The PDK used here is IHP SG13G2 with a modified .lib file: the timing, capacitance and power values were changed, while the .lef, .gds and wire RC files are unchanged. All results below are for the modified .lib, and differ from what the original PDK gives.

<file path="src/rtl/tf_pkg.sv">
// Shared lamp encodings, fault codes and lamp indices for the traffic-light
// conflict monitor.
package tf_pkg;

  localparam logic [2:0] LAMP_RED = 3'b100;
  localparam logic [2:0] LAMP_YEL = 3'b010;
  localparam logic [2:0] LAMP_GRN = 3'b001;

  typedef enum logic [2:0] {
    FC_NONE      = 3'd0,
    FC_ENC       = 3'd1,
    FC_CONFLICT  = 3'd2,
    FC_TRANS     = 3'd3,
    FC_SHORT_YEL = 3'd4,
    FC_STUCK     = 3'd5
  } fault_code_e;

  typedef enum logic [1:0] {
    L_M1 = 2'd0,
    L_MT = 2'd1,
    L_M2 = 2'd2,
    L_S  = 2'd3
  } lamp_idx_e;

  function automatic logic lamp_legal(input logic [2:0] v);
    return (v == LAMP_RED) || (v == LAMP_YEL) || (v == LAMP_GRN);
  endfunction

  // Lowest set lamp index; callers only use it when v is non-zero.
  function automatic lamp_idx_e first_lamp(input logic [3:0] v);
    lamp_idx_e idx;
    logic      found;
    idx   = L_M1;
    found = 1'b0;
    for (int unsigned i = 0; i < 4; i++) begin
      if (v[i] && !found) begin
        idx   = lamp_idx_e'(i[1:0]);
        found = 1'b1;
      end
    end
    return idx;
  endfunction

endpackage

</file>
<file path="src/rtl/tf_lamp_checker.sv">
// Per-lamp checker: previous-sample register, dwell counter, encoding,
// transition and short-yellow checks.
module tf_lamp_checker
  import tf_pkg::*;
#(
  parameter int unsigned CW      = 27,
  parameter int unsigned YEL_MIN = 2_000_000
) (
  input  logic       clk,
  input  logic       rst,
  input  logic [2:0] led,
  output logic       enc_err,
  output logic       trans_err,
  output logic       short_yel,
  output logic       active
);

  localparam logic [CW-1:0] YEL_MIN_C = CW'(YEL_MIN);

  logic [2:0]    prev;
  logic          prev_valid;
  logic [CW-1:0] dwell;
  logic          changed;
  logic          cur_ok;
  logic          prev_ok;

  assign changed = (led != prev);
  assign cur_ok  = lamp_legal(led);
  assign prev_ok = lamp_legal(prev);
  assign active  = (led == LAMP_GRN) || (led == LAMP_YEL);

  always_ff @(posedge clk or negedge rst) begin
    if (!rst) begin
      prev       <= '0;
      prev_valid <= 1'b0;
      dwell      <= '0;
    end else begin
      prev       <= led;
      prev_valid <= 1'b1;
      if (changed)
        dwell <= CW'(1);
      else if (dwell != '1)
        dwell <= dwell + CW'(1);
    end
  end

  // Leaving an illegal value is charged to the encoding check, never to the
  // transition check.
  always_comb begin
    enc_err   = !cur_ok || (prev_valid && !prev_ok);
    trans_err = 1'b0;
    short_yel = 1'b0;
    if (prev_valid && cur_ok && prev_ok && changed) begin
      trans_err = ((prev == LAMP_GRN) && (led == LAMP_RED)) ||
                  ((prev == LAMP_RED) && (led == LAMP_YEL)) ||
                  ((prev == LAMP_YEL) && (led == LAMP_GRN));
      short_yel = (prev == LAMP_YEL) && (led == LAMP_RED) && (dwell < YEL_MIN_C);
    end
  end

endmodule

</file>
<file path="src/rtl/tf_conflict_monitor.sv">
// Passive safety monitor for the T-intersection light controller; latches the
// first fault as a sticky report that doubles as the all-red request.
module tf_conflict_monitor
  import tf_pkg::*;
#(
  parameter int unsigned CW       = 27,
  parameter int unsigned YEL_MIN  = 2_000_000,
  parameter int unsigned MAX_HOLD = 10_000_000
) (
  input  logic        clk,
  input  logic        rst,
  input  logic [2:0]  led_M1,
  input  logic [2:0]  led_MT,
  input  logic [2:0]  led_M2,
  input  logic [2:0]  led_S,
  input  logic        clr,
  output logic        fault,
  output logic [2:0]  fault_code,
  output logic [1:0]  fault_lamp,
  output logic [15:0] chg_cnt
);

  localparam logic [CW-1:0] MAX_HOLD_C = CW'(MAX_HOLD);

  logic [2:0]  leds [4];
  logic [3:0]  enc_err;
  logic [3:0]  trans_err;
  logic [3:0]  short_yel;
  logic [3:0]  active;

  assign leds[0] = led_M1;
  assign leds[1] = led_MT;
  assign leds[2] = led_M2;
  assign leds[3] = led_S;

  for (genvar g = 0; g < 4; g++) begin : g_lamp
    tf_lamp_checker #(
      .CW      (CW),
      .YEL_MIN (YEL_MIN)
    ) u_chk (
      .clk       (clk),
      .rst       (rst),
      .led       (leds[g]),
      .enc_err   (enc_err[g]),
      .trans_err (trans_err[g]),
      .short_yel (short_yel[g]),
      .active    (active[g])
    );
  end

  logic [11:0]   pat;
  logic [11:0]   prev_pat;
  logic          pat_valid;
  logic [CW-1:0] gdwell;
  logic          pat_chg;
  logic          stuck;
  logic          cf_m2mt;
  logic          cf_s;

  assign pat     = {led_M1, led_MT, led_M2, led_S};
  assign pat_chg = (pat != prev_pat);
  // Dwell keeps counting past MAX_HOLD, so equality is true for one cycle only.
  assign stuck   = (gdwell == MAX_HOLD_C);
  assign cf_m2mt = active[2] && active[1];
  assign cf_s    = active[3] && (active[0] || active[1] || active[2]);

  fault_code_e viol_code;
  lamp_idx_e   viol_lamp;
  logic        viol;

  always_comb begin
    viol      = 1'b1;
    viol_code = FC_NONE;
    viol_lamp = L_M1;
    if (|enc_err) begin
      viol_code = FC_ENC;
      viol_lamp = first_lamp(enc_err);
    end else if (cf_m2mt || cf_s) begin
      viol_code = FC_CONFLICT;
      viol_lamp = cf_m2mt ? L_M2 : L_S;
    end else if (|trans_err) begin
      viol_code = FC_TRANS;
      viol_lamp = first_lamp(trans_err);
    end else if (|short_yel) begin
      viol_code = FC_SHORT_YEL;
      viol_lamp = first_lamp(short_yel);
    end else if (stuck) begin
      viol_code = FC_STUCK;
    end else begin
      viol = 1'b0;
    end
  end

  always_ff @(posedge clk or negedge rst) begin
    if (!rst) begin
      prev_pat  <= '0;
      pat_valid <= 1'b0;
      gdwell    <= '0;
      chg_cnt   <= '0;
    end else begin
      prev_pat  <= pat;
      pat_valid <= 1'b1;
      if (pat_chg)
        gdwell <= CW'(1);
      else if (gdwell != '1)
        gdwell <= gdwell + CW'(1);
      if (pat_valid && pat_chg && (chg_cnt != '1))
        chg_cnt <= chg_cnt + 16'd1;
    end
  end

  always_ff @(posedge clk or negedge rst) begin
    if (!rst) begin
      fault      <= 1'b0;
      fault_code <= '0;
      fault_lamp <= '0;
    end else if (viol && (!fault || clr)) begin
      fault      <= 1'b1;
      fault_code <= viol_code;
      fault_lamp <= viol_lamp;
    end else if (clr) begin
      fault      <= 1'b0;
      fault_code <= '0;
      fault_lamp <= '0;
    end
  end

endmodule

</file>
<file path="config.mk">
export PLATFORM = ihp-sg13g2
export DESIGN_NAME = tf_conflict_monitor
export DESIGN_NICKNAME = d
export VERILOG_FILES = /design/src/rtl/tf_pkg.sv /design/src/rtl/tf_lamp_checker.sv /design/src/rtl/tf_conflict_monitor.sv
export SDC_FILE = /design/constraint.sdc
export NUM_CORES = 1
export LEC_CHECK = 0
export BUFFER_PORTS_ARGS = -buffer_cell sg13g2_buf_2
export CORE_ASPECT_RATIO = 0.8
export CORE_MARGIN = 18
export CORE_UTILIZATION = 45
export DETAILED_ROUTE_END_ITERATION = 8
export LIB_FILES = /design/modified/sg13g2_stdcell_typ_1p20V_25C.lib
export MAX_ROUTING_LAYER = Metal4
export SLEW_MARGIN = 5
export SYNTH_ARGS = -nofsm -noshare
export SYNTH_HDL_FRONTEND = slang
export SYNTH_HIERARCHICAL = 1
export SYNTH_SLANG_ARGS = --single-unit
</file>
<file path="constraint.sdc">
create_clock -name clk -period 1.6 [get_ports clk]
set_input_delay 0.48 -clock clk [delete_from_list [all_inputs] [get_ports clk]]
set_output_delay 0.48 -clock clk [all_outputs]
set_load 0.005 [all_outputs]
</file>
<file path="ihp-sg13g2_excerpts/config.mk">
# From ihp-sg13g2/config.mk (excerpt)
# The design's config.mk overrides what is set with ?=.
export DONT_USE_CELLS += \
sg13g2_lgcp_1 \
sg13g2_sighold \
sg13g2_slgcp_1 \
sg13g2_dfrbp_2
export IO_PLACER_V ?= Metal2
export IO_PLACER_H ?= Metal3
export MIN_ROUTING_LAYER    ?= Metal2
export MAX_ROUTING_LAYER    ?= Metal5
</file>
<file path="ihp-sg13g2_excerpts/tech.lef">
# From ihp-sg13g2/lef/sg13g2_tech.lef (excerpt)
LAYER Metal1
  TYPE ROUTING ;
  DIRECTION HORIZONTAL ;
  PITCH 0.42 ;
  WIDTH 0.16 ;
END Metal1
LAYER Metal2
  TYPE ROUTING ;
  DIRECTION VERTICAL ;
  PITCH 0.48 ;
  WIDTH 0.20 ;
END Metal2
LAYER Metal3
  TYPE ROUTING ;
  DIRECTION HORIZONTAL ;
  PITCH 0.42 ;
  WIDTH 0.20 ;
END Metal3
LAYER Metal4
  TYPE ROUTING ;
  DIRECTION VERTICAL ;
  PITCH 0.48 ;
  WIDTH 0.20 ;
END Metal4
LAYER Metal5
  TYPE ROUTING ;
  DIRECTION HORIZONTAL ;
  PITCH 0.42 ;
  WIDTH 0.20 ;
END Metal5
# From ihp-sg13g2/lef/sg13g2_stdcell.lef (excerpt)
SITE CoreSite
  CLASS CORE ;
  SIZE 0.48 BY 3.78 ;
END CoreSite
</file>
<file path="ihp-sg13g2_excerpts/setRC.tcl">
# From ihp-sg13g2/setRC.tcl (excerpt)
# Resistance in kohm and capacitance in pF, per um of wire. Final timing uses extracted values instead.
set_layer_rc -layer Metal2 -resistance 2.53519E-03 -capacitance 1.69121E-04
set_layer_rc -layer Metal3 -resistance 1.54329E-03 -capacitance 1.82832E-04
set_layer_rc -layer Metal4 -resistance 6.31424E-04 -capacitance 1.66454E-04
set_layer_rc -layer Metal5 -resistance 6.84051E-04 -capacitance 8.57431E-05
set_wire_rc -signal -resistance 2.07259E-03 -capacitance 1.73072E-04
set_wire_rc -clock -resistance 2.48603E-03 -capacitance 1.44812E-04
</file>
<file path="ihp-sg13g2_excerpts/modified/cells.lib">
/* modified .lib: these are not the original PDK's values */
/* An excerpt, not the whole library; the values are the modified ones that the flow read. It holds,
   for a selection of cell families, the type with the most total area after synthesis of run 1. It
   also covers part of the worst setup path after layout of run 1. Delay tables are given for some
   arcs of that path, cut to the rows and columns near its slews and loads. Of an arc's conditions,
   only those that set its delay on the path are kept. Further tables are examples, with their first
   few index points only. Everything else is left out. */
/* /design/modified/sg13g2_stdcell_typ_1p20V_25C.lib (modified) */
library (sg13g2_stdcell_typ_1p20V_25C) {
  delay_model : table_lookup;
  capacitive_load_unit (1,pf);
  leakage_power_unit : "1pW";
  time_unit : "1ns";
  voltage_unit : "1V";
  nom_voltage : 1.2;
  power_lut_template (POWER_7x7ds1) {
    variable_1 : input_transition_time;
    variable_2 : total_output_net_capacitance;
  }
  lu_table_template (TIMING_DELAY_7x7ds1) {
    variable_1 : input_net_transition;
    variable_2 : total_output_net_capacitance;
  }
  power_lut_template (passive_POWER_7x1ds1) {
    variable_1 : input_transition_time;
  }
  cell (sg13g2_a21oi_1) {
    area : 9.072;
    cell_leakage_power : 106.464;
    pin (Y) {
      direction : "output";
      function : "!((A1*A2)+B1)";
      timing () {
        related_pin : "A1";
        timing_sense : negative_unate;
        timing_type : combinational;
        cell_rise (TIMING_DELAY_7x7ds1) {
          index_1 ("0.0186, 0.0966");
          index_2 ("0.001, 0.0234, 0.039");
          values ( \
            "0.0258006, 0.0982867, 0.147805", \
            "0.0399563, 0.116139, 0.16589" \
          );
        }
      }
      internal_power () {
        related_pin : "B1";
        rise_power (POWER_7x7ds1) {
          index_1 ("0.0186, 0.0966");
          index_2 ("0.001, 0.0234");
          values ( \
            "0.00227092, 0.00272402", \
            "0.00221073, 0.00247201" \
          );
        }
      }
    }
    pin (A1) {
      direction : "input";
      capacitance : 0.00262211;
    }
    pin (A2) {
      direction : "input";
      capacitance : 0.00265306;
    }
    pin (B1) {
      direction : "input";
      capacitance : 0.00250411;
    }
  }
  cell (sg13g2_and4_1) {
    area : 14.5152;
    cell_leakage_power : 103.298;
    pin (X) {
      direction : "output";
      function : "(A*B*C*D)";
      timing () {
        related_pin : "C";
        timing_sense : positive_unate;
        timing_type : combinational;
        cell_rise (TIMING_DELAY_7x7ds1) {
          index_1 ("0.0186, 0.0966");
          index_2 ("0.001, 0.0234");
          values ( \
            "0.122109, 0.197003", \
            "0.147587, 0.22274" \
          );
        }
      }
    }
    pin (A) {
      direction : "input";
      capacitance : 0.00163514;
    }
    pin (B) {
      direction : "input";
      capacitance : 0.0017221;
    }
    pin (C) {
      direction : "input";
      capacitance : 0.00171892;
    }
    pin (D) {
      direction : "input";
      capacitance : 0.00172441;
    }
  }
  cell (sg13g2_buf_2) {
    area : 9.072;
    cell_leakage_power : 108.927;
    pin (X) {
      direction : "output";
      function : "A";
      timing () {
        related_pin : "A";
        timing_sense : positive_unate;
        timing_type : combinational;
        cell_fall (TIMING_DELAY_7x7ds1) {
          index_1 ("0.0186, 0.0966");
          index_2 ("0.001, 0.0468, 0.078");
          values ( \
            "0.0445648, 0.0894746, 0.115125", \
            "0.07105, 0.116909, 0.142622" \
          );
        }
      }
    }
    pin (A) {
      direction : "input";
      capacitance : 0.00254068;
    }
  }
  cell (sg13g2_dfrbpq_1) {
    area : 48.9888;
    cell_leakage_power : 336.941;
    pin (Q) {
      direction : "output";
      function : "IQ";
      timing () {
        related_pin : "CLK";
        timing_sense : non_unate;
        timing_type : rising_edge;
        cell_rise (TIMING_DELAY_7x7ds1) {
          index_1 ("0.0186, 0.0966, 0.174");
          index_2 ("0.001, 0.0234, 0.039");
          values ( \
            "0.0812822, 0.115209, 0.137733", \
            "0.100819, 0.135045, 0.15763", \
            "0.114167, 0.14833, 0.170909" \
          );
        }
      }
    }
    pin (CLK) {
      direction : "input";
      capacitance : 0.00196647;
      internal_power () {
        rise_power (passive_POWER_7x1ds1) {
          index_1 ("0.0186, 0.0966");
          values ( \
            "0.0112677, 0.0108737" \
          );
        }
      }
    }
    pin (D) {
      direction : "input";
      capacitance : 0.00100793;
    }
    pin (RESET_B) {
      direction : "input";
      capacitance : 0.00361153;
    }
    ff (IQ,IQN) {
      clear : "RESET_B'";
      clocked_on : "CLK";
      next_state : "D";
    }
  }
  cell (sg13g2_inv_1) {
    area : 5.4432;
    cell_leakage_power : 51.0326;
    pin (Y) {
      direction : "output";
      function : "!(A)";
      timing () {
        related_pin : "A";
        timing_sense : negative_unate;
        timing_type : combinational;
        cell_rise (TIMING_DELAY_7x7ds1) {
          index_1 ("0.0186, 0.0966");
          index_2 ("0.001, 0.0234");
          values ( \
            "0.0193308, 0.0798031", \
            "0.0374434, 0.119736" \
          );
        }
      }
    }
    pin (A) {
      direction : "input";
      capacitance : 0.0026954;
    }
  }
  cell (sg13g2_mux2_1) {
    area : 18.144;
    cell_leakage_power : 172.437;
    pin (X) {
      direction : "output";
      function : "(!S*A0)+(S*A1)";
      timing () {
        related_pin : "S";
        timing_sense : negative_unate;
        timing_type : combinational;
        when : "(A0 * !A1)";
        cell_fall (TIMING_DELAY_7x7ds1) {
          index_1 ("0.174, 0.3294");
          index_2 ("0.001, 0.0234");
          values ( \
            "0.166209, 0.222872", \
            "0.192453, 0.249196" \
          );
        }
      }
    }
    pin (A0) {
      direction : "input";
      capacitance : 0.0020298;
    }
    pin (A1) {
      direction : "input";
      capacitance : 0.00210577;
    }
    pin (S) {
      direction : "input";
      capacitance : 0.00368673;
    }
  }
  cell (sg13g2_nand3_1) {
    area : 9.072;
    cell_leakage_power : 67.1323;
    pin (Y) {
      direction : "output";
      function : "!(A*B*C)";
      timing () {
        related_pin : "A";
        timing_sense : negative_unate;
        timing_type : combinational;
        cell_fall (TIMING_DELAY_7x7ds1) {
          index_1 ("0.0186, 0.0966");
          index_2 ("0.001, 0.0234, 0.039");
          values ( \
            "0.0412938, 0.169428, 0.256908", \
            "0.0652554, 0.204056, 0.292034" \
          );
        }
      }
    }
    pin (A) {
      direction : "input";
      capacitance : 0.00192945;
    }
    pin (B) {
      direction : "input";
      capacitance : 0.00201636;
    }
    pin (C) {
      direction : "input";
      capacitance : 0.00199604;
    }
  }
  cell (sg13g2_nor2_1) {
    area : 7.2576;
    cell_leakage_power : 65.5096;
    pin (Y) {
      direction : "output";
      function : "!(A+B)";
      timing () {
        related_pin : "A";
        timing_sense : negative_unate;
        timing_type : combinational;
        cell_fall (TIMING_DELAY_7x7ds1) {
          index_1 ("0.0186, 0.0966, 0.174");
          index_2 ("0.001, 0.0234, 0.039");
          values ( \
            "0.012825, 0.0390963, 0.0567411", \
            "0.0262327, 0.062856, 0.0818162", \
            "0.0339216, 0.080909, 0.103046" \
          );
        }
      }
    }
    pin (A) {
      direction : "input";
      capacitance : 0.00270621;
    }
    pin (B) {
      direction : "input";
      capacitance : 0.00259796;
    }
  }
  cell (sg13g2_o21ai_1) {
    area : 9.072;
    cell_leakage_power : 122.841;
    pin (Y) {
      direction : "output";
      function : "!((A1+A2)*B1)";
      timing () {
        related_pin : "A2";
        timing_sense : negative_unate;
        timing_type : combinational;
        cell_rise (TIMING_DELAY_7x7ds1) {
          index_1 ("0.0186, 0.0966, 0.174");
          index_2 ("0.001, 0.0234");
          values ( \
            "0.0532203, 0.196891", \
            "0.0799866, 0.229313", \
            "0.0987732, 0.260983" \
          );
        }
      }
    }
    pin (A1) {
      direction : "input";
      capacitance : 0.00246123;
    }
    pin (A2) {
      direction : "input";
      capacitance : 0.00243864;
    }
    pin (B1) {
      direction : "input";
      capacitance : 0.00234303;
    }
  }
  cell (sg13g2_or3_1) {
    area : 12.7008;
    cell_leakage_power : 73.1538;
    pin (X) {
      direction : "output";
      function : "(A+B+C)";
      timing () {
        related_pin : "A";
        timing_sense : positive_unate;
        timing_type : combinational;
        cell_rise (TIMING_DELAY_7x7ds1) {
          index_1 ("0.0186, 0.0966");
          index_2 ("0.001, 0.0234, 0.039");
          values ( \
            "0.0548729, 0.112367, 0.149521", \
            "0.0896257, 0.147455, 0.184575" \
          );
        }
      }
    }
    pin (A) {
      direction : "input";
      capacitance : 0.00264611;
    }
    pin (B) {
      direction : "input";
      capacitance : 0.00257818;
    }
    pin (C) {
      direction : "input";
      capacitance : 0.00245114;
    }
  }
  cell (sg13g2_tiehi) {
    area : 7.2576;
    cell_leakage_power : 38.9043;
    pin (L_HI) {
      direction : "output";
      function : "1";
    }
  }
  cell (sg13g2_xnor2_1) {
    area : 14.5152;
    cell_leakage_power : 112.965;
    pin (Y) {
      direction : "output";
      function : "!(A^B)";
      internal_power () {
        related_pin : "B";
        rise_power (POWER_7x7ds1) {
          index_1 ("0.0186, 0.0966, 0.174");
          index_2 ("0.001, 0.0234");
          values ( \
            "0.0102615, 0.0102189", \
            "0.00982654, 0.0100299", \
            "0.00983373, 0.0100479" \
          );
        }
      }
    }
    pin (A) {
      direction : "input";
      capacitance : 0.00432878;
    }
    pin (B) {
      direction : "input";
      capacitance : 0.003918;
    }
  }
  cell (sg13g2_xor2_1) {
    area : 14.5152;
    pin (X) {
      direction : "output";
      function : "(A^B)";
      timing () {
        related_pin : "B";
        timing_sense : positive_unate;
        timing_type : combinational;
        when : "!A";
        cell_fall (TIMING_DELAY_7x7ds1) {
          index_1 ("0.0186, 0.0966, 0.174");
          index_2 ("0.001, 0.0234");
          values ( \
            "0.061533, 0.107826", \
            "0.0852553, 0.132646", \
            "0.101409, 0.149992" \
          );
        }
      }
    }
    pin (A) {
      direction : "input";
      capacitance : 0.00442386;
    }
    pin (B) {
      direction : "input";
      capacitance : 0.00395442;
    }
  }
}
</file>
Results with the modified .lib:
# [After elaboration in Yosys (flattened, before gate mapping)]
# Index checks and enable logic that the tools add are counted.
[word_totals] register_bits=182 input_bits=15 output_inout_bits=22 elab_cells=255
[op_classes] addsub=6 n_lt_le_gt_ge=4 eq_ne=36 n_mux=81 n_reduce_logical=113
[ops] operator="$mux W27" n=10
[ops] operator="$add A27 B1 Y27 const B" n=5
[ops] operator="$ne A27 B27 Y1 const B" n=5
[ops] operator="$lt A27 B21 Y1 const B" n=4
[ops] operator="$mux W1" n=52
[ops] operator="$logic_and A1 B1 Y1" n=50
[ops] operator="$logic_or A1 B1 Y1" n=36
[ops] operator="$eq A27 B24 Y1 const B" n=1
[ops] operator="$eq A3 B1 Y1 const B" n=8
[ops] operator="$eq A3 B2 Y1 const B" n=8
[ops] operator="$eq A3 B3 Y1 const B" n=8
[ops] operator="$mux W2" n=12
[ops] operator="$mux W3" n=7
[ops] operator="$logic_not A1 Y1" n=18
[ops] operator="$add A16 B1 Y16 const B" n=1
[ops] operator="$ne A16 B16 Y1 const B" n=1
[ops] operator="$ne A12 B12 Y1" n=1
[ops] operator="$ne A3 B3 Y1" n=4
[ops] operator="$reduce_bool A2 Y1" n=6
[ops] operator="$reduce_or A4 Y1" n=3

# [Logic depth before layout (Yosys ltp)]
# Gate-level depths: netlist of run 1.
[depth] ltp_word=34 ltp_mapped=10 mapped_depth_nobuf=10

# [Cells and area by module]
# Netlist of run 1, hierarchy kept.
[modules_own_cells] mod="tf_lamp_checker" instances=4 cells_per_inst=193 area_each_um2=3102.6 seq_area_each_um2=1518.7
[modules_own_cells] mod="tf_conflict_monitor" instances=1 cells_per_inst=302 area_each_um2=5591.9 seq_area_each_um2=3037.3

# [Worst setup path after synthesis of run 1]
# Ideal clock, no wire load.
[synth_timing] path_type="in2reg" startpoint="in led_M1[1]" endpoint="reg fault_lamp[0]" setup_time_ps=62 t_arrival_ps=1366 t_required_ps=1538 setup_slack_ps=171 stages=10 n_path_buf=1 cell_sequence="xnor2_1 > nand3_1 > buf_1 > nand3_1 > nor2_1 > nor4_2 > and4_1 > nand3_1 > o21ai_1 > mux2_1"
[synth_between] word_cells_on_any_way=99 cone_classes="eq/ne (4); mux (53); reduce/logical (42)"
[synth_rtl] item="start, declared" line="tf_conflict_monitor.sv:12" source="input logic [2:0] led_M1,"
[synth_rtl] item="$eq A3 B3 Y1 / $eq A3 B2 Y1 (equally long branches)" line="tf_pkg.sv:26, tf_lamp_checker.sv:54, tf_lamp_checker.sv:55"
[synth_rtl] item="$logic_or A1 B1 Y1 (2 in series)" line="tf_pkg.sv:26" source="return (v == LAMP_RED) || (v == LAMP_YEL) || (v == LAMP_GRN);"
[synth_rtl] item="$logic_and A1 B1 Y1 (3 in series)" line="tf_lamp_checker.sv:53" source="if (prev_valid && cur_ok && prev_ok && changed) begin"
[synth_rtl] item="$mux W1 (*)" line="tf_lamp_checker.sv:53"
[synth_rtl] item="net trans_err[0]" line="tf_conflict_monitor.sv:27" source="logic [3:0] trans_err;"
[synth_rtl] item="$mux W1" line="tf_pkg.sv:36" source="if (v[i] && !found) begin"
[synth_rtl] item="$mux W1" line="tf_conflict_monitor.sv:81" source="end else if (|trans_err) begin"
[synth_rtl] item="$mux W1" line="tf_conflict_monitor.sv:78" source="end else if (cf_m2mt || cf_s) begin"
[synth_rtl] item="(+12 left out)"
[synth_rtl] item="$mux W1" line="tf_conflict_monitor.sv:75" source="if (|enc_err) begin"
[synth_rtl] item="$logic_not A1 Y1" line="tf_pkg.sv:36"
[synth_rtl] item="$logic_and A1 B1 Y1" line="tf_pkg.sv:36"
[synth_rtl] item="$mux W2" line="tf_pkg.sv:36"
[synth_rtl] item="$mux W2" line="tf_conflict_monitor.sv:81"
[synth_rtl] item="$mux W2" line="tf_conflict_monitor.sv:78"
[synth_rtl] item="$mux W2" line="tf_conflict_monitor.sv:75"
[synth_rtl] item="$mux W2" line="tf_conflict_monitor.sv:117" source="end else if (viol && (!fault || clr)) begin"
[synth_rtl] item="end signal, assigned" line="tf_conflict_monitor.sv:120" source="fault_lamp <= viol_lamp;"
[synth_rtl] item="end, declared" line="tf_conflict_monitor.sv:19" source="output logic [1:0] fault_lamp,"
# The timed path passes the listed nets; every way through them passes the cells marked *. The select of a mux whose other input is x is not followed.
# A chain may end at the register's enable or synchronous reset.

# [Final worst setup path of run 1]
[layout_timing] startpoint="in led_M2[1]" endpoint="reg fault_lamp[1]"
[layout_between] word_cells_on_any_way=65 cone_classes="eq/ne (4); mux (28); reduce/logical (33)"
[layout_rtl] item="start, declared" line="tf_conflict_monitor.sv:14" source="input logic [2:0] led_M2,"
[layout_rtl] item="$eq A3 B3 Y1 / $eq A3 B2 Y1 (equally long branches)" line="tf_pkg.sv:26, tf_lamp_checker.sv:54, tf_lamp_checker.sv:55"
[layout_rtl] item="$logic_or A1 B1 Y1 (2 in series)" line="tf_pkg.sv:26"
[layout_rtl] item="$logic_and A1 B1 Y1 (3 in series)" line="tf_lamp_checker.sv:53"
[layout_rtl] item="$mux W1 (*)" line="tf_lamp_checker.sv:53"
[layout_rtl] item="net trans_err[2]" line="tf_conflict_monitor.sv:27"
[layout_rtl] item="$logic_and A1 B1 Y1" line="tf_pkg.sv:36"
[layout_rtl] item="$mux W1" line="tf_pkg.sv:36"
[layout_rtl] item="$mux W1" line="tf_conflict_monitor.sv:81"
[layout_rtl] item="$mux W1" line="tf_conflict_monitor.sv:78"
[layout_rtl] item="$mux W1" line="tf_conflict_monitor.sv:75"
[layout_rtl] item="$logic_not A1 Y1" line="tf_pkg.sv:36"
[layout_rtl] item="$logic_and A1 B1 Y1" line="tf_pkg.sv:36"
[layout_rtl] item="$mux W2" line="tf_pkg.sv:36"
[layout_rtl] item="$mux W2" line="tf_conflict_monitor.sv:81"
[layout_rtl] item="$mux W2" line="tf_conflict_monitor.sv:78"
[layout_rtl] item="$mux W2" line="tf_conflict_monitor.sv:75"
[layout_rtl] item="$mux W2" line="tf_conflict_monitor.sv:117"
# Marked as above.

# [Use of the excerpt's cells after synthesis of run 1]
[synth_cells_by_type] lib_cell="dfrbpq_1" n=186 area_um2=9111.9
[synth_cells_by_type] lib_cell="a21oi_1" n=99 area_um2=898.1
[synth_cells_by_type] lib_cell="xnor2_1" n=61 area_um2=885.4
[synth_cells_by_type] lib_cell="nand3_1" n=83 area_um2=753.0
[synth_cells_by_type] lib_cell="nor2_1" n=92 area_um2=667.7
[synth_cells_by_type] lib_cell="o21ai_1" n=66 area_um2=598.8
[synth_cells_by_type] lib_cell="xor2_1" n=29 area_um2=420.9
[synth_cells_by_type] lib_cell="and4_1" n=23 area_um2=333.8
[synth_cells_by_type] lib_cell="or3_1" n=24 area_um2=304.8
[synth_cells_by_type] lib_cell="inv_1" n=48 area_um2=261.3
[synth_cells_by_type] lib_cell="buf_2" n=25 area_um2=226.8
[synth_cells_by_type] lib_cell="mux2_1" n=5 area_um2=90.7
[synth_cells_by_type] lib_cell="tiehi" n=5 area_um2=36.3
[synth_cells_by_type] lib_cell="types not in the excerpt (20)" n=328 area_um2=3412.6
[synth_cells_by_type] lib_cell="all cells" n=1074 area_um2=18002.2

# [Slew, load and delay along the final worst setup path of run 1]
# Loads are pin plus wire capacitance. Wire resistance can move a delay away from a plain table lookup.
[layout_path_start] path_type="in2reg" input_arrival_ns=0.4800
[layout_path_arcs] lib_cell="buf_2" arc="A->X" edges="fall->fall" wire_delay_in_ns=0.0001 input_transition_ns=0.0002 fanout=7 load_pF=0.0274 arc_delay_ns=0.0636 out_arrival_ns=0.5437
[layout_path_arcs] lib_cell="xor2_1" arc="B->X" edges="fall->fall" wire_delay_in_ns=0.0006 input_transition_ns=0.0390 fanout=1 load_pF=0.0042 arc_delay_ns=0.0745 out_arrival_ns=0.6188
[layout_path_arcs] lib_cell="o21ai_1" arc="A2->Y" edges="fall->rise" wire_delay_in_ns=0.0000 input_transition_ns=0.0376 fanout=2 load_pF=0.0085 arc_delay_ns=0.1080 out_arrival_ns=0.7269
[layout_path_arcs] lib_cell="nor2_1" arc="A->Y" edges="rise->fall" wire_delay_in_ns=0.0001 input_transition_ns=0.1060 fanout=1 load_pF=0.0024 arc_delay_ns=0.0296 out_arrival_ns=0.7565
[layout_path_arcs] lib_cell="nand3_1" arc="C->Y" edges="fall->rise" wire_delay_in_ns=0.0000 input_transition_ns=0.0180 fanout=2 load_pF=0.0118 arc_delay_ns=0.0584 out_arrival_ns=0.8150
[layout_path_arcs] lib_cell="nor2_1" arc="A->Y" edges="rise->fall" wire_delay_in_ns=0.0001 input_transition_ns=0.0691 fanout=4 load_pF=0.0197 arc_delay_ns=0.0488 out_arrival_ns=0.8639
[layout_path_arcs] lib_cell="nor4_2" arc="C->Y" edges="fall->rise" wire_delay_in_ns=0.0003 input_transition_ns=0.0402 fanout=3 load_pF=0.0087 arc_delay_ns=0.0736 out_arrival_ns=0.9378
[layout_path_arcs] lib_cell="and4_1" arc="C->X" edges="rise->rise" wire_delay_in_ns=0.0000 input_transition_ns=0.0676 fanout=4 load_pF=0.0128 arc_delay_ns=0.1777 out_arrival_ns=1.1155
[layout_path_arcs] lib_cell="nand3_1" arc="A->Y" edges="rise->fall" wire_delay_in_ns=0.0001 input_transition_ns=0.0678 fanout=1 load_pF=0.0032 arc_delay_ns=0.0697 out_arrival_ns=1.1854
[layout_path_arcs] lib_cell="o21ai_1" arc="A2->Y" edges="fall->rise" wire_delay_in_ns=0.0000 input_transition_ns=0.0551 fanout=4 load_pF=0.0195 arc_delay_ns=0.1863 out_arrival_ns=1.3717
[layout_path_arcs] lib_cell="mux2_1" arc="S->X" edges="rise->fall" wire_delay_in_ns=0.0002 input_transition_ns=0.2003 fanout=1 load_pF=0.0036 arc_delay_ns=0.1773 out_arrival_ns=1.5492
[layout_path_end] t_arrival_ns=1.5492 t_required_ns=1.7898 setup_slack_ns=0.2405

Results with the modified .lib:
==> flow_metrics.env, run 1 <==
export IMPL_run_status="finished, violations left"
export IMPL_violations="max-fanout violations"
export IMPL_final_common_cell="dfrbpq_1"
export IMPL_fin_setup_tns_ps=0
export IMPL_die_area_um2=55790
export IMPL_whs_path_depth=1
export IMPL_period_share=0.8497
export IMPL_relSlewSlack=0.8855
export IMPL_comb_power_share=0.042
export IMPL_vias_per_cell=6.621
export IMPL_timing_rr_end="fault_lamp[1]$_DFFE_PN0P_"
export IMPL_first_pass_iters=4
export IMPL_die_h_um=214.9
export IMPL_finalCriticalPeriod_ps=1359
export IMPL_clockBufferDepth=3
export IMPL_cts_resized=0
export IMPL_h_tree_depth=5
export IMPL_clkPwrFrac=0.389
export IMPL_setup_viol=0
export IMPL_rows=47
export IMPL_ff2ff_path_depth=10
export IMPL_grt_pass1_wl_um=47850
export IMPL_final_core_util=0.5059
export IMPL_syn_area_um2=18000
export IMPL_synth_cell_types=33
export IMPL_leakagePower_nw=894.4
export IMPL_hold_end="g_lamp[2].u_chk/dwell[5]$_DFFE_PN0P_"
export IMPL_grt_use_total=0.09610
export IMPL_nWellTaps=0
export IMPL_clk_pin_slew_ps=20
export IMPL_insertion_delay_ps=260
export IMPL_worst_pin_slew_ps=287.1
export IMPL_setup_slack_ps=240.5
export IMPL_synth_warnings=7
export IMPL_ys_seq_area_frac=0.5062
export IMPL_synth_avg_cell_area_um2=16.76
export IMPL_hold_class="reg -> reg"
export IMPL_cts_made_buffers=49
export IMPL_cts_setup_buffers=0
export IMPL_dpl_cell_area_um2=18510
export IMPL_path_max_fanout=7
export IMPL_gp_congestion=0.5671
export IMPL_rsz0062_at_grt="no"
export IMPL_totalWireLength_um=28790
export IMPL_stdcell_area_um2=20060
export IMPL_diodes=0
export IMPL_fin_nets=1210
export IMPL_ys_flop_type="dfrbpq_1"
export IMPL_rrSetupSlack_ps=410
export IMPL_ios=37
export IMPL_grt_pass1_vias=8159
export IMPL_maxCapViolations=0
export IMPL_synth_cells=1074
export IMPL_pwr_share_seq=0.569
export IMPL_most_common_layout_cells="dfrbpq_1, a21oi_1, nor2_1, buf_1, nand3_1"
export IMPL_synth_fp_nets=1089
export IMPL_die_w_um=259.6
export IMPL_fanout_violations=1
export IMPL_grt_max_degree=17
export IMPL_cts_hold_buf=0
export IMPL_drive_gt1_frac=0.09008
export IMPL_fin_worst_skew_ps=4.569
export IMPL_crit_type="in -> reg"
export IMPL_antenna_found_initial=0
export IMPL_worstPathArrival_ps=1550
export IMPL_start_util=0.4540
export IMPL_drt_iter0_drc=345
export IMPL_area_growth_pct=11.43
export IMPL_cts_tree="built"
export IMPL_wl_per_cell_um=24.01
export IMPL_core_area_um2=39650
export IMPL_post_route_drc_count=0
export IMPL_drv_slew=0
export IMPL_p_per_area_nw_per_um2=583.4
export IMPL_clock_sinks=186
export IMPL_hold_viol_final=0
export IMPL_crit_required_ps=1790
export IMPL_ant_nets=0
export IMPL_swShare=0.1368
export IMPL_peakVddDrop_mv=6.243
export IMPL_grt_ovfl_total=0
export IMPL_min_from="g_lamp[2].u_chk/dwell[5]$_DFFE_PN0P_"
export IMPL_max_freq_ghz=0.7356
export IMPL_root_buffer="buf_8"
export IMPL_p_int_mw=10.10
export IMPL_synth_seq_cells=186
export IMPL_p_sw_mw=1.601
export IMPL_vias=7939
export IMPL_critPathLaunchType="primary input"
export IMPL_worstSetupEndpointType="register"
export IMPL_portBuffers=36
export IMPL_dp_hpwl_um=21310
export IMPL_dp_slack_ps=16.20
export IMPL_timing_rr_start="g_lamp[2].u_chk/prev[0]$_DFF_PN0_"
-- worst max-delay path by stage --
stage	startpoint	endpoint	depth (start not counted)
finish	led_M2[1]	fault_lamp[1]$_DFFE_PN0P_	11
global route	led_M2[1]	fault_lamp[1]$_DFFE_PN0P_	10
CTS	led_M2[2]	fault_lamp[1]$_DFFE_PN0P_	11
detailed placement	led_M2[2]	fault_lamp[1]$_DFFE_PN0P_	11
global placement	led_MT[2]	fault_code[0]$_DFFE_PN0P_	11
floorplan	led_M1[1]	fault_lamp[0]$_DFFE_PN0P_	10
-- routing by layer --
layer | up-vias | global-route usage | routed length [um]
Metal5 | - | - | 0
Metal4 | 0 | 0 | 390
Metal3 | 74 | 0.1195 | 13730
Metal2 | 3658 | 0.1612 | 14670
Metal1 | 4207 | - | -
-- critical path: stages --
cell and delay (ps):
buf_2 60, xor2_1 70, o21ai_1 110, nor2_1 30, nand3_1 60, nor2_1 50, nor4_2 70, and4_1 180
nand3_1 70, o21ai_1 190, mux2_1 180
-- cells by family after synthesis --
family / Yosys count / synth area share
other: 5 / 0.002016
multiplexers: 5 / 0.005039
XOR/XNOR: 90 / 0.07257
AND/OR/NAND/NOR: 486 / 0.2654
AO/OA/AOI/OAI: 200 / 0.1076
buffers and inverters: 102 / 0.04122
flip-flops: 186 / 0.5062
-- flip-flops by register name, indices dropped and copies added, names as in the netlist --
signal and flops:
chg_cnt 16, fault 1, fault_code 3, fault_lamp 2, g_lamp.u_chk/dwell 108, g_lamp.u_chk/prev 12
g_lamp.u_chk/prev_valid 4, gdwell 27, pat_valid 1, prev_pat 12
-- area by class of cell --
| cell class | instances | area (um^2) |
|---|---|---|
| multi-input combinational | 781 | 8112 |
| fill | 2219 | 19590 |
| timing repair buffer | 124 | 990.7 |
| clock buffer | 55 | 1548 |
| sequential | 186 | 9112 |
| tie | 5 | 36.29 |
| inverter | 48 | 261.3 |
-- Yosys cell counts (11+ instances only) --
library cell    n  share of area
and3_1         20          0.014
nor2b_1        28          0.014
inv_1          48          0.015
nor2_1         92          0.037
o21ai_1        66          0.033
nor3_1         39          0.020
nor4_1         44          0.027
a21oi_1        99          0.050
buf_1          23         0.0093
a21o_1         23          0.016
xnor2_1        61          0.049
or2_1          11         0.0055
or3_1          24          0.017
nand2_1        37          0.015
dfrbpq_1      186           0.51
nand4_1        39          0.024
xor2_1         29          0.023
nand3_1        83          0.042
and4_1         23          0.019
buf_2          25          0.013
and2_1         18         0.0091
-- power groups by stage --
stage / Combinational [mW] / Clock [mW] / Sequential [mW]
floorplan: 0.261 / 0 / 6.67
global placement: 0.493 / 0 / 6.69
detailed placement: 0.499 / 0 / 6.69
CTS: 0.504 / 4.62 / 6.65
global route: 0.552 / 4.81 / 6.67
finish: 0.496 / 4.55 / 6.66
-- per-stage QoR --
step,power (mW),instances,hold slack (ps)
2_1_floorplan,6.933,1074,133.0
3_3_place_gp,7.181,1144,141.8
3_5_place_dp,7.191,1144,142.4
4_1_cts,11.78,1199,145.2
5_1_grt,12.03,1199,158.0
6_report,11.70,1199,143.9
Note: power is estimated with default switching activity, not from simulation.
==> run 2: changes to the inputs <==
clock period = 1.4 ns   (was 1.6 ns; I/O delays follow)
Results with the modified .lib:
==> flow_metrics.env, run 2 (same netlist as run 1, synthesis figures left out) <==
export IMPL_setup_slack_ps=217.8
export IMPL_regMostFlops="g_lamp.u_chk/dwell"
export IMPL_crit_type="in -> reg"
export IMPL_cts_made_buffers=49
export IMPL_p_sw_mw=1.834
export IMPL_start_util=0.4540
export IMPL_grt_max_degree=17
export IMPL_die_area_um2=55790
export IMPL_rsz0062_at_grt="no"
export IMPL_vias_per_cell=6.544
export IMPL_worstSetupEndpointType="register"
export IMPL_largest_reg_flops=108
export IMPL_fin_setup_tns_ps=0
export IMPL_metal2Wirelength_um=14970
export IMPL_totalWireLength_um=28850
export IMPL_cts_setup_buffers=0
export IMPL_core_area_um2=39650
export IMPL_clockBufferDepth=3
export IMPL_hold_class="reg -> reg"
export IMPL_cts_resized=0
export IMPL_peakVddDrop_mv=11.77
export IMPL_first_pass_iters=6
export IMPL_wl_per_cell_um=23.73
export IMPL_fin_nets=1227
export IMPL_hold_viol_final=0
export IMPL_route_metal4_wl_um=299
export IMPL_ant_nets=0
export IMPL_dp_hpwl_um=21010
export IMPL_nWellTaps=0
export IMPL_max_freq_ghz=0.8459
export IMPL_wl_metal3_um=13580
export IMPL_drv_slew=0
export IMPL_p_int_mw=11.55
export IMPL_antenna_found_initial=0
export IMPL_grt_pass1_wl_um=48190
export IMPL_ios=37
export IMPL_swShare=0.1370
export IMPL_maxCapViolations=0
export IMPL_path_max_fanout=5
export IMPL_period_share=0.8444
export IMPL_clkPwrFrac=0.389
export IMPL_leakagePower_nw=887.9
export IMPL_cts_hold_buf=0
export IMPL_fanout_violations=1
export IMPL_grt_ovfl_total=0
export IMPL_dp_slack_ps=-20.96
export IMPL_critPathLaunchType="primary input"
export IMPL_fin_worst_skew_ps=5.496
export IMPL_worst_pin_slew_ps=299.7
export IMPL_setup_viol=0
export IMPL_area_growth_pct=12.06
export IMPL_cts_tree="built"
export IMPL_pwr_share_seq=0.568
export IMPL_drt_iter0_drc=397
export IMPL_p_per_area_nw_per_um2=663.3
export IMPL_violations="max-fanout violations"
export IMPL_relSlewSlack=0.8805
export IMPL_die_w_um=259.6
export IMPL_portBuffers=36
export IMPL_clock_sinks=186
export IMPL_final_cells=1216
export IMPL_drive_gt1_frac=0.08882
export IMPL_h_tree_depth=5
export IMPL_most_common_layout_cells="dfrbpq_1, buf_1, a21oi_1, nor2_1, nand3_1"
export IMPL_root_buffer="buf_8"
export IMPL_grt_use_total=0.09693
export IMPL_reg_top3="g_lamp.u_chk/dwell x108, gdwell x27, chg_cnt x16"
export IMPL_gp_congestion=0.5662
export IMPL_post_route_drc_count=0
export IMPL_die_h_um=214.9
export IMPL_n_fill_cell=2211
export IMPL_run_status="finished, violations left"
export IMPL_comb_power_share=0.042
export IMPL_diodes=0
export IMPL_dp_cells=1161
export IMPL_crit_required_ps=1590
export IMPL_rows=47
export IMPL_clk_pin_slew_ps=20
export IMPL_finalCriticalPeriod_ps=1182
export IMPL_insertion_delay_ps=260
export IMPL_grt_pass1_vias=8192
export IMPL_vias=7958
export IMPL_final_common_cell="dfrbpq_1"
export IMPL_worstPathArrival_ps=1370
==> run 2: cell count changes in the layout (fill, tap and decap cells not counted) <==
cell,before,now
buf_8,34,33
buf_4,0,1
buf_1,88,105
==> run 2: worst max-delay path: stages <==
cell and delay, ps:
buf_2 60, xor2_1 80, o21ai_1 100, nor2_1 30
nand3_1 50, nor2_1 40, nor4_2 70, and4_1 170
nand3_1 70, o21ai_1 80, buf_2 70, mux2_1 130
==> run 2: path summary, 6_finish.rpt <==
check	start	endpoint	slack, ps	cells after the start
min in group asynchronous	rst	g_lamp[0].u_chk/dwell[25]$_DFFE_PN0P_	430	2
setup reg to reg	g_lamp[2].u_chk/prev[0]$_DFF_PN0_	fault_lamp[1]$_DFFE_PN0P_	340	11
hold / removal	g_lamp[2].u_chk/dwell[7]$_DFFE_PN0P_	g_lamp[2].u_chk/dwell[7]$_DFFE_PN0P_	150	2
hold reg to reg	g_lamp[2].u_chk/dwell[7]$_DFFE_PN0P_	g_lamp[2].u_chk/dwell[7]$_DFFE_PN0P_	150	2
max in group asynchronous	rst	g_lamp[3].u_chk/dwell[19]$_DFFE_PN0P_	730	4
setup / recovery	led_MT[2]	fault_lamp[1]$_DFFE_PN0P_	220	12
==> run 2: power by group through the flow <==
stage | Clock [mW] | Combinational (mW) | Sequential (mW)
after floorplan | 0 | 0.299 | 7.62
after global placement | 0 | 0.568 | 7.64
after detailed placement | 0 | 0.573 | 7.65
after CTS | 5.28 | 0.577 | 7.61
after global routing | 5.51 | 0.633 | 7.62
final | 5.21 | 0.566 | 7.61
==> run 2: layer usage <==
layer | global-route usage | vias to the layer above | share of wire
Metal5 | - | - | 0
Metal4 | 0.00007967 | 0 | 0.010
Metal3 | 0.1181 | 82 | 0.47
Metal2 | 0.1657 | 3633 | 0.52
Metal1 | - | 4243 | -
==> run 2: final cells by class <==
cell class                      count  area [um^2]  area share
Multi-Input combinational cell    781         8112      0.4021
Tie cell                            5        36.29    0.001799
Sequential cell                   186         9112      0.4517
Inverter                           48        261.3     0.01295
Timing Repair Buffer              141         1105     0.05477
Clock buffer                       55         1548     0.07672
==> run 2: through the flow <==
stage,hold slack (ps),util,cell area (um^2),total power [mW]
floorplan,133.0,-,18000,7.924
global placement,143.9,0.4697,18630,8.211
detailed placement,144.7,0.4697,18630,8.222
CTS,148.8,0.5088,20170,13.47
global route,156.1,0.5088,20170,13.76
finish,148.0,0.5088,20170,13.38
==> run 3: changes to the inputs <==
clock period = 1.1 ns   (was 1.4 ns; I/O delays follow)
Results with the modified .lib:
==> flow_metrics.env, run 3 (same netlist as run 1, synthesis figures left out) <==
export IMPL_run_status="finished, violations left"
export IMPL_violations="max-fanout violations"
export IMPL_clock_sinks=186
export IMPL_portBuffers=36
export IMPL_finalCriticalPeriod_ps=1063
export IMPL_fanout_violations=1
export IMPL_fin_setup_tns_ps=0
export IMPL_dp_hpwl_um=21170
export IMPL_drv_slew=0
export IMPL_p_int_mw=14.73
export IMPL_critPathLaunchType="primary input"
export IMPL_vias=8163
export IMPL_h_tree_depth=5
export IMPL_post_route_drc_count=0
export IMPL_relSlewSlack=0.9003
export IMPL_setup_slack_ps=36.52
export IMPL_largest_reg_flops=108
export IMPL_insertion_delay_ps=270
export IMPL_rrSetupSlack_ps=70
export IMPL_dp_cells=1214
export IMPL_leakagePower_nw=873.1
export IMPL_fin_nets=1280
export IMPL_clk_pin_slew_ps=20
export IMPL_worstPathArrival_ps=1270
export IMPL_final_core_util=0.5208
export IMPL_clkPwrFrac=0.386
export IMPL_rsz0062_at_grt="no"
export IMPL_p_sw_mw=2.290
export IMPL_wl_per_cell_um=22.72
export IMPL_gp_congestion=0.5583
export IMPL_vias_per_cell=6.433
export IMPL_crit_required_ps=1310
export IMPL_totalWireLength_um=28830
export IMPL_ff2ff_path_depth=10
export IMPL_whs_path_depth=1
export IMPL_drt_iter0_drc=261
export IMPL_ant_nets=0
export IMPL_cts_tree="built"
export IMPL_die_h_um=214.9
export IMPL_first_pass_iters=4
export IMPL_ios=37
export IMPL_hold_viol_final=0
export IMPL_swShare=0.1345
export IMPL_peakVddDrop_mv=13.09
export IMPL_reg_top3="g_lamp.u_chk/dwell x108, gdwell x27, chg_cnt x16"
export IMPL_p_per_area_nw_per_um2=824.2
export IMPL_final_cells=1269
export IMPL_fin_worst_skew_ps=20.02
export IMPL_max_freq_ghz=0.9403
export IMPL_hold_class="reg -> reg"
export IMPL_regMostFlops="g_lamp.u_chk/dwell"
export IMPL_path_max_fanout=5
export IMPL_most_common_layout_cells="dfrbpq_1, buf_1, a21oi_1, nor2_1, nand3_1"
export IMPL_dp_slack_ps=-220.4
export IMPL_cts_setup_buffers=0
export IMPL_start_util=0.4540
export IMPL_worst_pin_slew_ps=249.9
export IMPL_clockBufferDepth=3
export IMPL_root_buffer="buf_8"
export IMPL_maxCapViolations=0
export IMPL_crit_type="in -> reg"
export IMPL_comb_power_share=0.045
export IMPL_dpl_cell_area_um2=19110
export IMPL_grt_ovfl_total=0
export IMPL_area_growth_pct=14.72
export IMPL_grt_use_total=0.09586
export IMPL_drive_gt1_frac=0.09929
export IMPL_die_w_um=259.6
export IMPL_cts_hold_buf=0
export IMPL_grt_pass1_vias=8215
export IMPL_worstSetupEndpointType="register"
export IMPL_grt_pass1_wl_um=47700
export IMPL_period_share=0.9668
export IMPL_rows=47
export IMPL_setup_viol=0
export IMPL_core_area_um2=39650
export IMPL_die_area_um2=55790
export IMPL_pwr_share_seq=0.569
export IMPL_cts_resized=0
export IMPL_antenna_found_initial=0
export IMPL_grt_max_degree=17
export IMPL_diodes=0
export IMPL_stdcell_area_um2=20650
export IMPL_cts_made_buffers=49
export IMPL_nWellTaps=0
export IMPL_final_common_cell="dfrbpq_1"
run 3: changes by cell type in the layout (fill, tap and decap cells not counted):
| cell | before | now |
|---|---|---|
| buf_1 | 105 | 140 |
| buf_2 | 41 | 51 |
| buf_4 | 1 | 7 |
| buf_8 | 33 | 35 |
run 3: final timing paths:
| path | startpoint | to |
|---|---|---|
| min | g_lamp[1].u_chk/dwell[5]$_DFFE_PN0P_ | g_lamp[1].u_chk/dwell[5]$_DFFE_PN0P_ |
| max in group asynchronous | rst | g_lamp[3].u_chk/dwell[1]$_DFFE_PN0P_ |
| max reg2reg | g_lamp[2].u_chk/prev[2]$_DFF_PN0_ | fault_lamp[1]$_DFFE_PN0P_ |
| min in group asynchronous | rst | chg_cnt[2]$_DFFE_PN0P_ |
| min reg2reg | g_lamp[1].u_chk/dwell[5]$_DFFE_PN0P_ | g_lamp[1].u_chk/dwell[5]$_DFFE_PN0P_ |
| max | led_M2[2] | fault_lamp[1]$_DFFE_PN0P_ |
run 3: through the flow:
| step | hold slack (ps) | power, mW |
|---|---|---|
| floorplan | 133.0 | 10.09 |
| global placement | 144.1 | 10.49 |
| detailed placement | 144.7 | 10.50 |
| CTS | 130.2 | 17.12 |
| global route | 128.0 | 17.51 |
| finish | 146.1 | 17.02 |
run 3: cell type report:
type / instances / area [um^2]
tie: 5 / 36.29
inverter: 48 / 261.3
timing repair buffer: 194 / 1584
fill: 2182 / 19000
clock buffer: 55 / 1548
sequential: 186 / 9112
multi-input combinational: 781 / 8112
run 3: metal layers:
layer	global-route usage	routed length, um	vias up
Metal2	0.1685	15170	3706
Metal4	0	393	0
Metal5	-	0	-
Metal3	0.1134	13270	96
Metal1	-	-	4361
run 3: worst max-delay path, stage by stage:
cell	delay, ps
buf_2	60
xor2_1	80
o21ai_1	110
nor2_1	30
nand3_1	50
nor2_1	40
nor4_2	60
and4_1	140
nand3_1	60
o21ai_1	90
buf_2	80
mux2_1	130
run 3: power by group through the flow:
stage | registers (mW) | clock network, mW | logic, mW
2_1_floorplan | 9.70 | 0 | 0.382
3_3_place_gp | 9.73 | 0 | 0.752
3_5_place_dp | 9.74 | 0 | 0.765
4_1_cts | 9.68 | 6.67 | 0.771
5_1_grt | 9.70 | 6.96 | 0.848
6_report | 9.68 | 6.58 | 0.762
